## config.mk

```make
export PLATFORM = asap7
export DESIGN_NAME = sfp_norm
export DESIGN_NICKNAME = d
export VERILOG_FILES = /design/src/rtl/sfp_norm_pkg.sv /design/src/rtl/sfp_udiv.sv /design/src/rtl/sfp_norm.sv
export SDC_FILE = /design/constraint.sdc
export NUM_CORES = 1
export LEC_CHECK = 0
export BUFFER_PORTS_ARGS = -buffer_cell BUFx2_ASAP7_75t_R
export CAP_MARGIN = 0
export CORE_MARGIN = 1
export CORE_UTILIZATION = 52
export CORNER = BC
export DETAILED_ROUTE_END_ITERATION = 8
export PLACE_DENSITY = 0.7
export SYNTH_ARGS = -nofsm -noshare
export SYNTH_HDL_FRONTEND = slang
export SYNTH_HIERARCHICAL = 1
export SYNTH_MINIMUM_KEEP_SIZE = 0
export SYNTH_SLANG_ARGS = --single-unit
```

## constraint.sdc

```tcl
# times in ps, capacitances in fF
create_clock -name clk -period 700 [get_ports clk]
set_input_delay 35 -clock clk [delete_from_list [all_inputs] [get_ports clk]]
set_output_delay 35 -clock clk [all_outputs]
set_load 0.5 [all_outputs]
```

## src/rtl/sfp_norm_pkg.sv

```systemverilog
// Shared constants for the psum datapath (core, ofifo, sfp) so that lane widths
// and the row-sum width agree across blocks.
package sfp_norm_pkg;

    localparam int BW      = 4;           // activation / weight width
    localparam int BW_PSUM = 2 * BW + 3;  // psum lane width
    localparam int COL     = 8;           // lanes per row
    localparam int FRAC    = 8;           // fraction bits of normalized output

    // Lane i of a packed row lives at [bw_psum*(i+1)-1 : bw_psum*i].
    function automatic int sum_width(input int bw_psum, input int col);
        return bw_psum + $clog2(col);
    endfunction

    localparam int SUM_W = sum_width(BW_PSUM, COL);

endpackage

```

## src/rtl/sfp_udiv.sv

```systemverilog
// Iterative restoring unsigned divider: one quotient bit per cycle, MSB first.
// The start cycle already computes the first bit; done flags the final bit's cycle.
module sfp_udiv #(
    parameter int dw = 19,  // dividend width
    parameter int vw = 14,  // divisor width
    parameter int qw = 9    // quotient bits; caller guarantees quotient < 2^qw
) (
    input  logic          clk,
    input  logic          reset,
    input  logic          start,
    input  logic [dw-1:0] dividend,
    input  logic [vw-1:0] divisor,
    output logic          done,
    output logic [qw-1:0] quotient
);

    localparam int CW = $clog2(qw + 1);

    logic          active;
    logic [CW-1:0] cnt;
    logic [vw-1:0] rem;
    logic [qw-1:0] bits;
    logic [qw-1:0] quo;

    logic [CW-1:0] src_cnt;
    logic [vw-1:0] src_rem;
    logic [qw-1:0] src_bits;
    logic [qw-1:0] src_quo;
    logic [vw:0]   cur;
    logic          ge;
    logic [vw-1:0] new_rem;
    logic          step;

    // The high dividend bits seed the remainder; they are below the divisor
    // because the quotient fits in qw bits.
    always_comb begin
        // NOTE: every always_comb output gets a default first so no latch is inferred.
        src_cnt  = cnt;
        src_rem  = rem;
        src_bits = bits;
        src_quo  = quo;
        if (start) begin
            src_cnt  = CW'(qw);
            src_rem  = vw'(dividend >> qw);
            src_bits = dividend[qw-1:0];
            src_quo  = '0;
        end
        step     = start | active;
        cur      = {src_rem, src_bits[qw-1]};
        ge       = cur >= {1'b0, divisor};
        new_rem  = ge ? vw'(cur - {1'b0, divisor}) : cur[vw-1:0];
        quotient = (src_quo << 1) | qw'(ge);
        done     = step && (src_cnt == CW'(1));
    end

    always_ff @(posedge clk) begin
        if (!reset) begin
            // NOTE: sequential state uses non-blocking assignments only.
            active <= 1'b0;
            cnt    <= '0;
            rem    <= '0;
            bits   <= '0;
            quo    <= '0;
        end else if (step) begin
            active <= (src_cnt != CW'(1));
            cnt    <= src_cnt - CW'(1);
            rem    <= new_rem;
            bits   <= src_bits << 1;
            quo    <= quotient;
        end
    end

endmodule

```

## src/rtl/sfp_norm.sv

```systemverilog
// Row normalizer: out_i = sign(x_i) * floor(|x_i| * 2^frac / sum|x_j|), with one
// shared serial divider walking the lanes in order.
module sfp_norm
    import sfp_norm_pkg::*;
#(
    parameter int col     = COL,
    parameter int bw_psum = BW_PSUM,
    parameter int frac    = FRAC
) (
    input  logic                                clk,
    input  logic                                reset,
    input  logic                                in_valid,
    output logic                                in_ready,
    input  logic [col*bw_psum-1:0]              in,
    output logic                                out_valid,
    input  logic                                out_ready,
    output logic [col*bw_psum-1:0]              out,
    output logic [sum_width(bw_psum, col)-1:0]  sum_out,
    output logic                                busy
);

    localparam int SW  = sum_width(bw_psum, col);
    localparam int DW  = bw_psum + frac;
    localparam int QW  = frac + 1;
    localparam int LW  = $clog2(col);
    localparam int BCW = $clog2(frac + 1);

    typedef enum logic [1:0] {IDLE, SUM, DIV, DONE} state_t;

    state_t                 state;
    logic [col*bw_psum-1:0] row;
    logic [LW-1:0]          lane;
    logic [BCW-1:0]         bit_cnt;

    logic [bw_psum-1:0] mag [col];
    logic [SW-1:0]      sum_comb;
    logic [bw_psum-1:0] x_cur;
    logic [bw_psum-1:0] mag_cur;
    logic [bw_psum-1:0] q_ext;
    logic [bw_psum-1:0] lane_val;
    logic               div_start;
    logic               div_done;
    logic [QW-1:0]      div_q;

    // Magnitudes are unsigned bw_psum bits, so |-2^(bw_psum-1)| stays exact.
    always_comb begin
        sum_comb = '0;
        for (int i = 0; i < col; i++) begin
            mag[i]   = row[i*bw_psum +: bw_psum];
            mag[i]   = mag[i][bw_psum-1] ? -mag[i] : mag[i];
            sum_comb = sum_comb + SW'(mag[i]);
        end
        x_cur    = row[lane*bw_psum +: bw_psum];
        mag_cur  = x_cur[bw_psum-1] ? -x_cur : x_cur;
        q_ext    = bw_psum'(div_q);
        lane_val = x_cur[bw_psum-1] ? -q_ext : q_ext;
    end

    assign div_start = (state == DIV) && (bit_cnt == '0);

    sfp_udiv #(
        .dw (DW),
        .vw (SW),
        .qw (QW)
    ) u_div (
        .clk      (clk),
        .reset    (reset),
        .start    (div_start),
        .dividend ({mag_cur, {frac{1'b0}}}),
        .divisor  (sum_out),
        .done     (div_done),
        .quotient (div_q)
    );

    always_ff @(posedge clk) begin
        if (!reset) begin
            // NOTE: row and result registers are reset so an aborted row leaves nothing behind.
            state     <= IDLE;
            row       <= '0;
            out       <= '0;
            sum_out   <= '0;
            lane      <= '0;
            bit_cnt   <= '0;
            in_ready  <= 1'b1;
            out_valid <= 1'b0;
            busy      <= 1'b0;
        end else begin
            case (state)
                IDLE: if (in_valid) begin
                    row      <= in;
                    state    <= SUM;
                    in_ready <= 1'b0;
                    busy     <= 1'b1;
                end
                SUM: begin
                    sum_out <= sum_comb;
                    lane    <= '0;
                    bit_cnt <= '0;
                    if (sum_comb == '0) begin
                        out       <= '0;
                        state     <= DONE;
                        busy      <= 1'b0;
                        out_valid <= 1'b1;
                    end else begin
                        state <= DIV;
                    end
                end
                DIV: begin
                    bit_cnt <= (bit_cnt == BCW'(frac)) ? '0 : bit_cnt + BCW'(1);
                    if (div_done) begin
                        out[lane*bw_psum +: bw_psum] <= lane_val;
                        if (lane == LW'(col - 1)) begin
                            lane      <= '0;
                            state     <= DONE;
                            busy      <= 1'b0;
                            out_valid <= 1'b1;
                        end else begin
                            lane <= lane + LW'(1);
                        end
                    end
                end
                DONE: if (out_ready) begin
                    state     <= IDLE;
                    out_valid <= 1'b0;
                    in_ready  <= 1'b1;
                end
                default: state <= IDLE;
            endcase
        end
    end

endmodule

```

==> summary.txt, run 1 <==
Outcome
  • Status: finished, final reports clean

Die
  • Core box area: 426.6 um^2
  • Row count: 76
  • Die Height: 22.82 um
  • Die footprint: 520.6 um^2
  • IO Count: 197
  • Initial Utilization: 52.82%
  • Horiz. Die Dim: 22.82 um

Routing
  • Routed Antenna Nets: 0
  • M2 WL: 1936 um
  • DRT Pass-1 Iters: 6
  • Wire length on M3: 2745 um
  • Post-DR wirelength/cell: 2.319 um
  • Vias post-DR: 17.35k
  • Post-route DRC: 0
  • Vias per cell: 7.499
  • First DRT Iteration DRCs: 415
  • M4 routed WL: 452 um
  • Routed wire length: 5364 um

Clocking
  • Resized cells post-CTS: 0
  • CTS HTree Levels: 1
  • Root Driver: BUFx4
  • Clock buffer depth: 3
  • TritonCTS clock tree: done
  • Clock input transition at the sequential cells of the worst setup and hold paths: 13 ps
  • Clock Latency Late Sink: 75 ps
  • Sink Count: 229
  • CTS Buf Count: 26

Timing
  • Setup TNS: 0 ps
  • Min Tclk post-route: 676.6 ps
  • Max-slew violations: 0
  • RSZ-0062 raised after global routing: false
  • # setup viols final: 0
  • Slew @ Worst Pin: 232.8 ps
  • Fin crit share: 96.66%
  • Post-Route Skew: 5.540 ps
  • Final hold viol count: 0
  • FMAX: 1.478 GHz
  • Slew HR: 27.26%
  • Hold Slack: 3.804 ps

Critical path
  • WP data required: 760 ps
  • Crit Path Class: reg -> reg
  • Slowest library cell on the worst path: FAx1
  • Arr. time, crit path: 737 ps
  • CP startpoint kind: register
  • Critical path's largest stage delay: 71 ps
  • Crit-path max FO: 11
  • Critical Path Sink Type: register
  • Cell Chain, Critical Path: AND3x1 > AND3x1 > AND3x1 > AND3x1 > NOR2x1 > XNOR2x2 > FAx1 > FAx1 > FAx1 > INVx1 > FAx1 > XNOR2x2 > OR4x1 > OA211x2 > MAJx2 > AO21x1 > AND5x1 > OR3x1 > BUFx3 > OAI22x1

Global routing
  • First-pass GRT wire length: 8290 um
  • GR Util All Layers: 11.99%
  • Global route overflow: 0
  • Largest net degree at the start of global routing: 116
  • Vias in the first global route: 16.04k

Placed design
  • Port bufs: 196
  • DP HPWL: 4079 um
  • Placed insts: 2,037
  • Routability congestion estimate: 0.6143

Logic synthesis
  • Post-synth ARST share: 0%
  • Synthesized instance count: 1,760
  • Synth Warn #: 33
  • Top FF cell, synth: DFFHQNx1
  • Mapped Area: 225.3 um^2
  • Sequential fraction of the synthesis area: 29.64%
  • Syn avg cell area: 0.1280 um^2
  • Yosys cell types: 51
  • #FFs+latches synth: 229

Power and ir drop
  • Power Dens Cells: 15,800 nW/um^2
  • VDD IR max: 13.62 mV
  • P_leak: 172.0 nW

Layout
  • Non-Filler Instances: 2,313
  • Layout Nets: 2,304
  • Area Growth Syn to Fin: 15.91%
  • Most frequent cells in the layout: BUFx2, DFFHQNx1, INVx1
  • FILL cells: 2,180
  • ANT cells: 0
  • Commonest non-fill, non-tap cell in the layout: BUFx2
  • Share of cells above drive strength 1: 43.96%

Min path
  • Worst hold path type: in -> reg

Flow run
  • Number of max-cap violations: 0
[registers in the layout, summed over array words and instances (netlist names)]
| register | flops |
|---|---|
| row | 88 |
| out | 80 |
| sum_out | 14 |
| u_div/rem | 14 |
| u_div/bits | 8 |
| u_div/quo | 8 |
| bit_cnt | 4 |
| u_div/cnt | 4 |
| lane | 3 |
| state | 2 |
| busy | 1 |
| in_ready | 1 |
| out_valid | 1 |
| u_div/active | 1 |
[where the power goes]
group | switching [W] | internal, W | leakage [nW]
combinational | 0.00159 | 0.00152 | 129
sequential | 0.0000588 | 0.000572 | 37.3
clock | 0.000176 | 0.000218 | 5.20
[cell usage after synthesis, drive strengths merged (22+ instances only)]
library cell	n	area (um^2)
DFFHQN	229	66.78
INV	223	9.812
NAND2	182	16.04
OA211	134	15.63
BUF	112	9.608
XNOR2	102	16.42
AO21	98	8.588
AND3	78	6.823
OAI22	74	10.79
FA	65	13.27
AND2	64	5.599
NOR2	59	5.161
OR3	47	4.112
OR2	44	4.024
OA21	36	3.674
OAI21	26	3.033
OR4	26	2.654
XOR2	24	3.864
AOI21	22	2.566
[kinds of logic (layout without fill, tap and decap cells)]
| group | Yosys count | after routing | synth area share [%] |
|---|---|---|---|
| compound gates | 455 | 455 | 24.37 |
| xor+xnor | 126 | 126 | 9.001 |
| fa+ha+maj | 78 | 78 | 6.646 |
| buf+inv | 335 | 729 | 8.619 |
| flops | 229 | 229 | 29.64 |
| other cells | 1 | 8 | 0.01941 |
| simple gates | 536 | 536 | 21.71 |
[path summary, 6_finish.rpt]
kind              depth (start not counted)                  from              endpoint  slack, ps
hold reg to reg                           1  out[55]$_SDFFE_PN0P_  out[55]$_SDFFE_PN0P_         35
hold / removal                            4                in[31]  row[31]$_SDFFE_PN0P_          4
setup / recovery                         20  row[45]$_SDFFE_PN0P_  out[23]$_SDFFE_PN0P_         23
setup reg to reg                         20  row[45]$_SDFFE_PN0P_  out[23]$_SDFFE_PN0P_         23
[cell type report]
cell class,instances,area (um^2),share of cell area [%]
Tap cell,152,4.432,1.697
Inverter,223,9.812,3.757
Tie cell,8,0.3499,0.1340
Clock inverter,1,0.07290,0.02791
Clock buffer,41,6.124,2.345
Sequential cell,229,66.78,25.57
Timing Repair Buffer,464,34.50,13.21
Multi-Input combinational cell,1195,139.1,53.26
[metal layers]
| metal | vias up | share of wire [%] | GRT usage [%] |
|---|---|---|---|
| M1 | 6608 | - | - |
| M2 | 9502 | 36 | 27.05 |
| M6 | 0 | 0 | 0 |
| M4 | 212 | 8.4 | 2.294 |
| M3 | 1023 | 51 | 25.46 |
| M7 | - | 0 | 0 |
| M5 | 0 | 4.3 | 3.241 |
[per-stage QoR]
step	setup WS (ps)	total power, W	area [um^2]	utilization, %
floorplan	74.63	0.003490	225.6	-
global placement	31.28	0.003667	237.9	55.77
detailed placement	25.46	0.003696	237.9	55.77
CTS	27.36	0.004109	259.1	60.74
global route	9.431	0.004270	261.2	61.22
finish	23.39	0.004126	261.2	61.22
[worst max-delay path: cells and delay by family, from the launching register on]
family	cells	cell delay, ps
adders and majority gates	5	238
and+or+nand+nor	8	199
xor gates and xnor gates	2	63
AOI/OAI and AO/OA	3	61
DFF	1	52
buffers and inverters	2	38
[what timing repair did]
item                                   in CTS  in global routing
endpoints found under the hold margin      92                 28
setup buffers                               0                  0
hold buffers                              206                 28
(Power assumes the default switching activity.)
==> run 2: changes to the inputs <==
--- a/config.mk
+++ b/config.mk
@@ -5,7 +5,7 @@
 export SDC_FILE = /design/constraint.sdc
 export NUM_CORES = 1
 export LEC_CHECK = 0
-export BUFFER_PORTS_ARGS = -buffer_cell BUFx2_ASAP7_75t_R
+export BUFFER_PORTS_ARGS = -buffer_cell BUFx3_ASAP7_75t_R
 export CAP_MARGIN = 0
 export CORE_MARGIN = 1
 export CORE_UTILIZATION = 52
==> summary.txt, run 2 (same netlist as run 1, synthesis figures left out) <==
Outcome
  • Status: finished, final reports clean

Timing
  • Final hold viol count: 0
  • Slew HR: 10.99%
  • Final worst slack: 19.12 ps
  • # setup viols final: 0
  • FMAX: 1.469 GHz
  • Fin crit share: 97.27%
  • Min Tclk post-route: 680.9 ps
  • Setup TNS: 0 ps
  • RSZ-0062 raised after global routing: false
  • Max-slew violations: 0
  • Hold Slack: 5.435 ps
  • Post-Route Skew: 6.371 ps
  • Slew @ Worst Pin: 284.8 ps

Layout
  • ANT cells: 0
  • Commonest non-fill, non-tap cell in the layout: BUFx2
  • Area Growth Syn to Fin: 18.88%
  • Non-Filler Instances: 2,348
  • Layout Nets: 2,333
  • Biggest register: row
  • Share of cells above drive strength 1: 44.85%
  • Most frequent cells in the layout: BUFx2, DFFHQNx1, BUFx3
  • Biggest regs: row: 88 flops, out: 80 flops
  • Largest register FFs: 88

Routing
  • Routed Antenna Nets: 0
  • First DRT Iteration DRCs: 530
  • Routed wire length: 5443 um
  • M2 WL: 1923 um
  • M4 routed WL: 443 um
  • Wire length on M3: 2853 um
  • Post-DR wirelength/cell: 2.318 um
  • Post-route DRC: 0
  • Vias per cell: 7.451
  • Vias post-DR: 17.50k
  • DRT Pass-1 Iters: 4

Min path
  • Hold Path Stages: 4
  • Worst hold path type: in -> reg

Placed design
  • Routability congestion estimate: 0.6262
  • Placed insts: 2,039
  • Port bufs: 196
  • Setup WS pre-CTS: 23.14 ps
  • DP HPWL: 4101 um

Power and ir drop
  • Int Pwr: 0.002393 W
  • Power Dens Cells: 15,790 nW/um^2
  • Tot Pwr: 0.004229 W
  • Switching Share: 43.42%
  • Clk pwr share: 11.2%
  • P_leak: 180.7 nW
  • VDD IR max: 13.58 mV
  • Sw Pwr: 0.001836 W
  • Comb pwr share: 74.0%
  • Sequential Power Share: 14.9%

Die
  • Row count: 76
  • Die footprint: 520.6 um^2
  • Horiz. Die Dim: 22.82 um
  • IO Count: 197
  • Die Height: 22.82 um
  • Initial Utilization: 52.82%
  • Core box area: 426.6 um^2

Clocking
  • Clock buffer depth: 3
  • CTS HTree Levels: 1
  • Root Driver: BUFx4
  • Clock input transition at the sequential cells of the worst setup and hold paths: 13 ps
  • # Post-CTS Setup Buffers: 0
  • Clock Latency Late Sink: 76 ps
  • CTS Buf Count: 26
  • Sink Count: 229
  • TritonCTS clock tree: done

Global routing
  • First-pass GRT wire length: 8409 um
  • M4 Use GR: 2.250%
  • Global route overflow: 0
  • Vias in the first global route: 16.49k
  • Largest net degree at the start of global routing: 130
  • GR Util All Layers: 12.23%
  • M3 Resource Use GR: 26.61%
  • GRT busiest layer: M2
  • M2 usage: 27.07%

Critical path
  • CP startpoint kind: register
  • Arr. time, crit path: 741 ps
  • WP data required: 761 ps
  • Critical Path Sink Type: register
  • Crit Path Class: reg -> reg
  • FF-to-FF path depth: 20
  • Crit-path max FO: 11

Flow run
  • Number of max-cap violations: 0
run 2: worst paths after layout:
check | from | endpoint | slack [ps]
worst max-delay path | row[79]$_SDFFE_PN0P_ | out[60]$_SDFFE_PN0P_ | 19
worst min-delay path | in[22] | row[22]$_SDFFE_PN0P_ | 5
worst min register to register | out[55]$_SDFFE_PN0P_ | out[55]$_SDFFE_PN0P_ | 35
worst max register to register | row[79]$_SDFFE_PN0P_ | out[60]$_SDFFE_PN0P_ | 19
run 2: timing repair:
item / CTS / global route
hold buffers: 250 / 11
resized for setup: 0 / 0
endpoints found under the hold margin: 92 / 11
run 2: critical path, cell delays in order, from the launching register on:
cell	delay, ps
DFFHQNx1	47
AND3x1	25
AND3x1	25
AND3x1	24
AND3x1	23
NOR2x1	9
XNOR2x2	23
FAx1	54
FAx1	62
FAx1	40
INVx1	14
FAx1	71
XNOR2x2	37
OR4x1	25
OA211x2	30
MAJx2	21
AO21x1	18
AND5x1	36
OR3x1	29
BUFx3	24
OAI22x1	14
run 2: stage by stage:
step | instance area (um^2) | utilization [%]
after detailed placement | 240.9 | 56.48
after global placement | 240.9 | 56.48
after CTS | 267.0 | 62.60
final | 267.8 | 62.79
after floorplan | 225.6 | -
after global routing | 267.8 | 62.79
run 2: power by group through the flow:
stage / clock, W / combinational, W / sequential, W
floorplan: 0 / 0.00286 / 0.000630
global placement: 0 / 0.00304 / 0.000644
detailed placement: 0 / 0.00306 / 0.000644
CTS: 0.000475 / 0.00311 / 0.000629
global route: 0.000490 / 0.00325 / 0.000632
finish: 0.000472 / 0.00313 / 0.000629
run 2: per-layer routing:
layer  vias up  part of all wire (%)
M6           0                     0
M5           0                   4.1
M3        1040                    52
M2        9562                    35
M4         219                   8.1
M7           -                     0
M1        6675                     -
run 2: area by class of cell:
class | instances | area, um^2
clock inverters | 1 | 0.1021
flip-flops and latches | 229 | 66.78
multi-input cells | 1195 | 139.1
inverters | 223 | 9.812
tie cells | 8 | 0.3499
well taps | 152 | 4.432
clock buffers | 47 | 7.771
repair buffers | 493 | 39.50
fillers | 2209 | 158.8
==> run 3: changes to the inputs <==
--- a/config.mk
+++ b/config.mk
@@ -11,9 +11,8 @@
 export CORE_UTILIZATION = 52
 export CORNER = BC
 export DETAILED_ROUTE_END_ITERATION = 8
+export MAX_ROUTING_LAYER = M5
 export PLACE_DENSITY = 0.7
 export SYNTH_ARGS = -nofsm -noshare
 export SYNTH_HDL_FRONTEND = slang
-export SYNTH_HIERARCHICAL = 1
-export SYNTH_MINIMUM_KEEP_SIZE = 0
 export SYNTH_SLANG_ARGS = --single-unit
==> summary.txt, run 3 <==
Logic synthesis
  • Top FF cell, synth: DFFHQNx1
  • Yosys top cell area share: 30.02%
  • Syn avg cell area: 0.1266 um^2
  • Compound-Gate Fraction of Synth Area: 23.72%
  • Post-synthesis simple-gate area fraction: 21.59%
  • XOR/XNOR Fraction of Synth Area: 8.979%
  • Sequential fraction of the synthesis area: 30.02%
  • Post-synth ARST share: 0%
  • Post-synth top cells: INVx1, DFFHQNx1, NAND2x1, OA211x2, AO21x1
  • Top cells by area, synth: DFFHQNx1, XNOR2x2, OA211x2
  • #FFs+latches synth: 221
  • Most instantiated library cell after synthesis: INVx1
  • Synth Warn #: 1
  • Mapped Nets: 1,854
  • Synthesized instance count: 1,695
  • Yosys cell types: 44
  • Synth area leader: DFFHQNx1
  • Mapped Area: 214.7 um^2
  • Largest family of logic cells by synthesized area: compound AO/OA/AOI/OAI gates
  • Adder-cell share of the synthesized area: 7.227%

Clocking
  • Clock Latency Late Sink: 78 ps
  • CTS Buf Count: 26
  • Clock input transition at the sequential cells of the worst setup and hold paths: 13 ps
  • CTS HTree Levels: 1
  • Root Driver: BUFx4
  • Clock buffer depth: 3
  • TritonCTS clock tree: done
  • Sink Count: 221

Critical path
  • R2r startpoint: row[65]$_SDFFE_PN0P_
  • FF-to-FF path depth: 24
  • R2R Path End: out[51]$_SDFFE_PN0P_
  • WP data required: 770 ps
  • Crit Path Class: reg -> reg
  • R2R Setup Slk: 11 ps
  • Arr. time, crit path: 759 ps
  • Crit-path max FO: 8
  • CP startpoint kind: register
  • Critical Path Sink Type: register

Routing
  • Vias post-DR: 16.65k
  • Routed wire length: 5261 um
  • Routed Antenna Nets: 0
  • First DRT Iteration DRCs: 491
  • Post-route DRC: 0
  • Post-DR wirelength/cell: 2.327 um
  • DRT Pass-1 Iters: 4
  • Vias per cell: 7.362

Global routing
  • GR Util All Layers: 16.19%
  • Vias in the first global route: 15.30k
  • Global route overflow: 0
  • Largest net degree at the start of global routing: 103
  • First-pass GRT wire length: 8097 um

Die
  • Die Height: 22.32 um
  • Initial Utilization: 53.06%
  • Row count: 74
  • IO Count: 197
  • Horiz. Die Dim: 22.32 um
  • Die footprint: 498.0 um^2
  • Core box area: 404.6 um^2

Min path
  • Hold Path Stages: 4
  • Hold Path Origin: in[85]
  • Hold EP: row[85]$_SDFFE_PN0P_
  • Worst hold path type: in -> reg

Timing
  • # setup viols final: 0
  • Min Tclk post-route: 689.1 ps
  • Max-slew violations: 0
  • Setup TNS: 0 ps
  • Final hold viol count: 0
  • Slew @ Worst Pin: 271.9 ps
  • RSZ-0062 raised after global routing: false
  • FMAX: 1.451 GHz
  • Post-Route Skew: 7.155 ps
  • Fin crit share: 98.44%
  • Slew HR: 15.02%

Layout
  • FILL cells: 2,158
  • Commonest non-fill, non-tap cell in the layout: BUFx3
  • Biggest register: row
  • Biggest regs: row: 88 flops, out: 80 flops
  • Share of cells above drive strength 1: 45.95%
  • Finished Cell Area: 256.5 um^2
  • Register Area: 64.44 um^2
  • ANT cells: 0
  • Area Growth Syn to Fin: 19.50%
  • Layout Nets: 2,256
  • Most frequent cells in the layout: BUFx3, BUFx2, INVx1
  • Area of the multi-input gates: 132.3 um^2
  • Largest register FFs: 88
  • Final core occ: 63.40%

Power and ir drop
  • VDD IR max: 12.07 mV
  • Sequential Power Share: 16.7%
  • Int Pwr: 0.002120 W
  • Power Dens Cells: 14,240 nW/um^2
  • P_leak: 177.3 nW
  • Clk pwr share: 11.3%
  • Sw Pwr: 0.001534 W
  • Comb pwr share: 72.0%
  • Switching Share: 41.98%

Flow run
  • Number of max-cap violations: 0

Placed design
  • DP HPWL: 4021 um
  • Placed Area: 232.4 um^2
  • Routability congestion estimate: 0.7193
  • Port bufs: 196

Outcome
  • Status: finished, final reports clean
[run 3: cell types whose count changed in the layout (fill, tap and decap cells not counted), sizes merged, moves of 10 or more]
| cell | before | now |
|---|---|---|
| AND2 | 64 | 90 |
| NAND2 | 182 | 133 |
| BUF | 540 | 521 |
| OR4 | 26 | 13 |
| OAI22 | 74 | 46 |
| AOI21 | 22 | 6 |
| OR2 | 44 | 30 |
| OR3 | 47 | 60 |
| AO32 | 10 | 27 |
| AND4 | 13 | 23 |
[run 3: repair_timing]
action	in CTS	in global routing
resized for setup	4	7
hold endpoints to repair	92	4
pin swaps	6	14
hold buffers	225	4
setup buffers	1	4
setup endpoints to repair	51	72
[run 3: worst max-delay path, cell delays in order, from the launching register on]
cell      delay [ps]
DFFHQNx1          55
NOR2x1            14
XNOR2x2           28
FAx1              60
FAx1              56
INVx1             18
FAx1              24
FAx1              45
OR3x1             32
INVx2             12
FAx1              17
MAJx2             25
MAJx2             22
MAJx2             21
MAJx2             22
MAJx2             21
MAJx2             22
XNOR2x2           23
AND5x1            28
AND5x1            36
AND2x4            18
NOR2x2            10
AO21x2            30
AND3x1            17
OR3x1             20
[run 3: metrics by stage]
| step | power (W) | hold WS, ps | setup WS, ps | instances |
|---|---|---|---|---|
| 2_1_floorplan | 0.002882 | 34.39 | 1.996 | 1695 |
| 3_5_place_dp | 0.003184 | 35.57 | -14.93 | 1983 |
| 3_3_place_gp | 0.003160 | 35.26 | -11.87 | 1983 |
| 5_1_grt | 0.003777 | 0.1365 | 0.03647 | 2261 |
| 6_report | 0.003654 | 3.219 | 10.90 | 2261 |
| 4_1_cts | 0.003629 | 0.1568 | 1.189 | 2253 |
[run 3: cell type report]
class	instances	area share [%]
multi-input combinational	1139	51.56
sequential	221	25.12
timing repair buffer	478	15.07
inverter	231	3.962
clock buffer	43	2.575
tap	148	1.682
clock inverter	1	0.02842
[run 3: power groups by stage]
stage	sequential [W]	combinational, W	clock [W]
after global routing	0.000613	0.00273	0.000431
after detailed placement	0.000624	0.00256	0
after CTS	0.000610	0.00260	0.000414
after floorplan	0.000614	0.00227	0
final	0.000610	0.00263	0.000412
after global placement	0.000624	0.00254	0
[run 3: metal layers]
layer / GRT usage, % / vias to the layer above / routed length [um]
M7: - / - / 0
M6: - / 0 / 0
M5: 2.188 / 0 / 128
M4: 2.124 / 148 / 422
M3: 27.59 / 897 / 2754
M2: 27.95 / 9169 / 1955
M1: - / 6432 / -
[run 3: logic make-up (layout without fill, tap and decap cells)]
group	count (synthesis)	in the layout
adder cells (fa/ha/maj)	81	81
XOR/XNOR	120	120
AO/OA/AOI/OAI	426	426
AND/OR/NAND/NOR	512	512
buffers and inverters	335	753
flip-flops	221	221
[run 3: worst max-delay path by stage]
stage	from	end	slack, ps	cells after the start
final	row[65]$_SDFFE_PN0P_	out[51]$_SDFFE_PN0P_	11	24
after global routing	row[67]$_SDFFE_PN0P_	out[70]$_SDFFE_PN0P_	0.04	27
after CTS	row[67]$_SDFFE_PN0P_	out[70]$_SDFFE_PN0P_	1	27
after detailed placement	row[65]$_SDFFE_PN0P_	out[38]$_SDFFE_PN0P_	-15	25
after global placement	row[65]$_SDFFE_PN0P_	out[25]$_SDFFE_PN0P_	-12	25
after floorplan	row[43]$_SDFFE_PN0P_	out[69]$_SDFFE_PN0P_	2	26
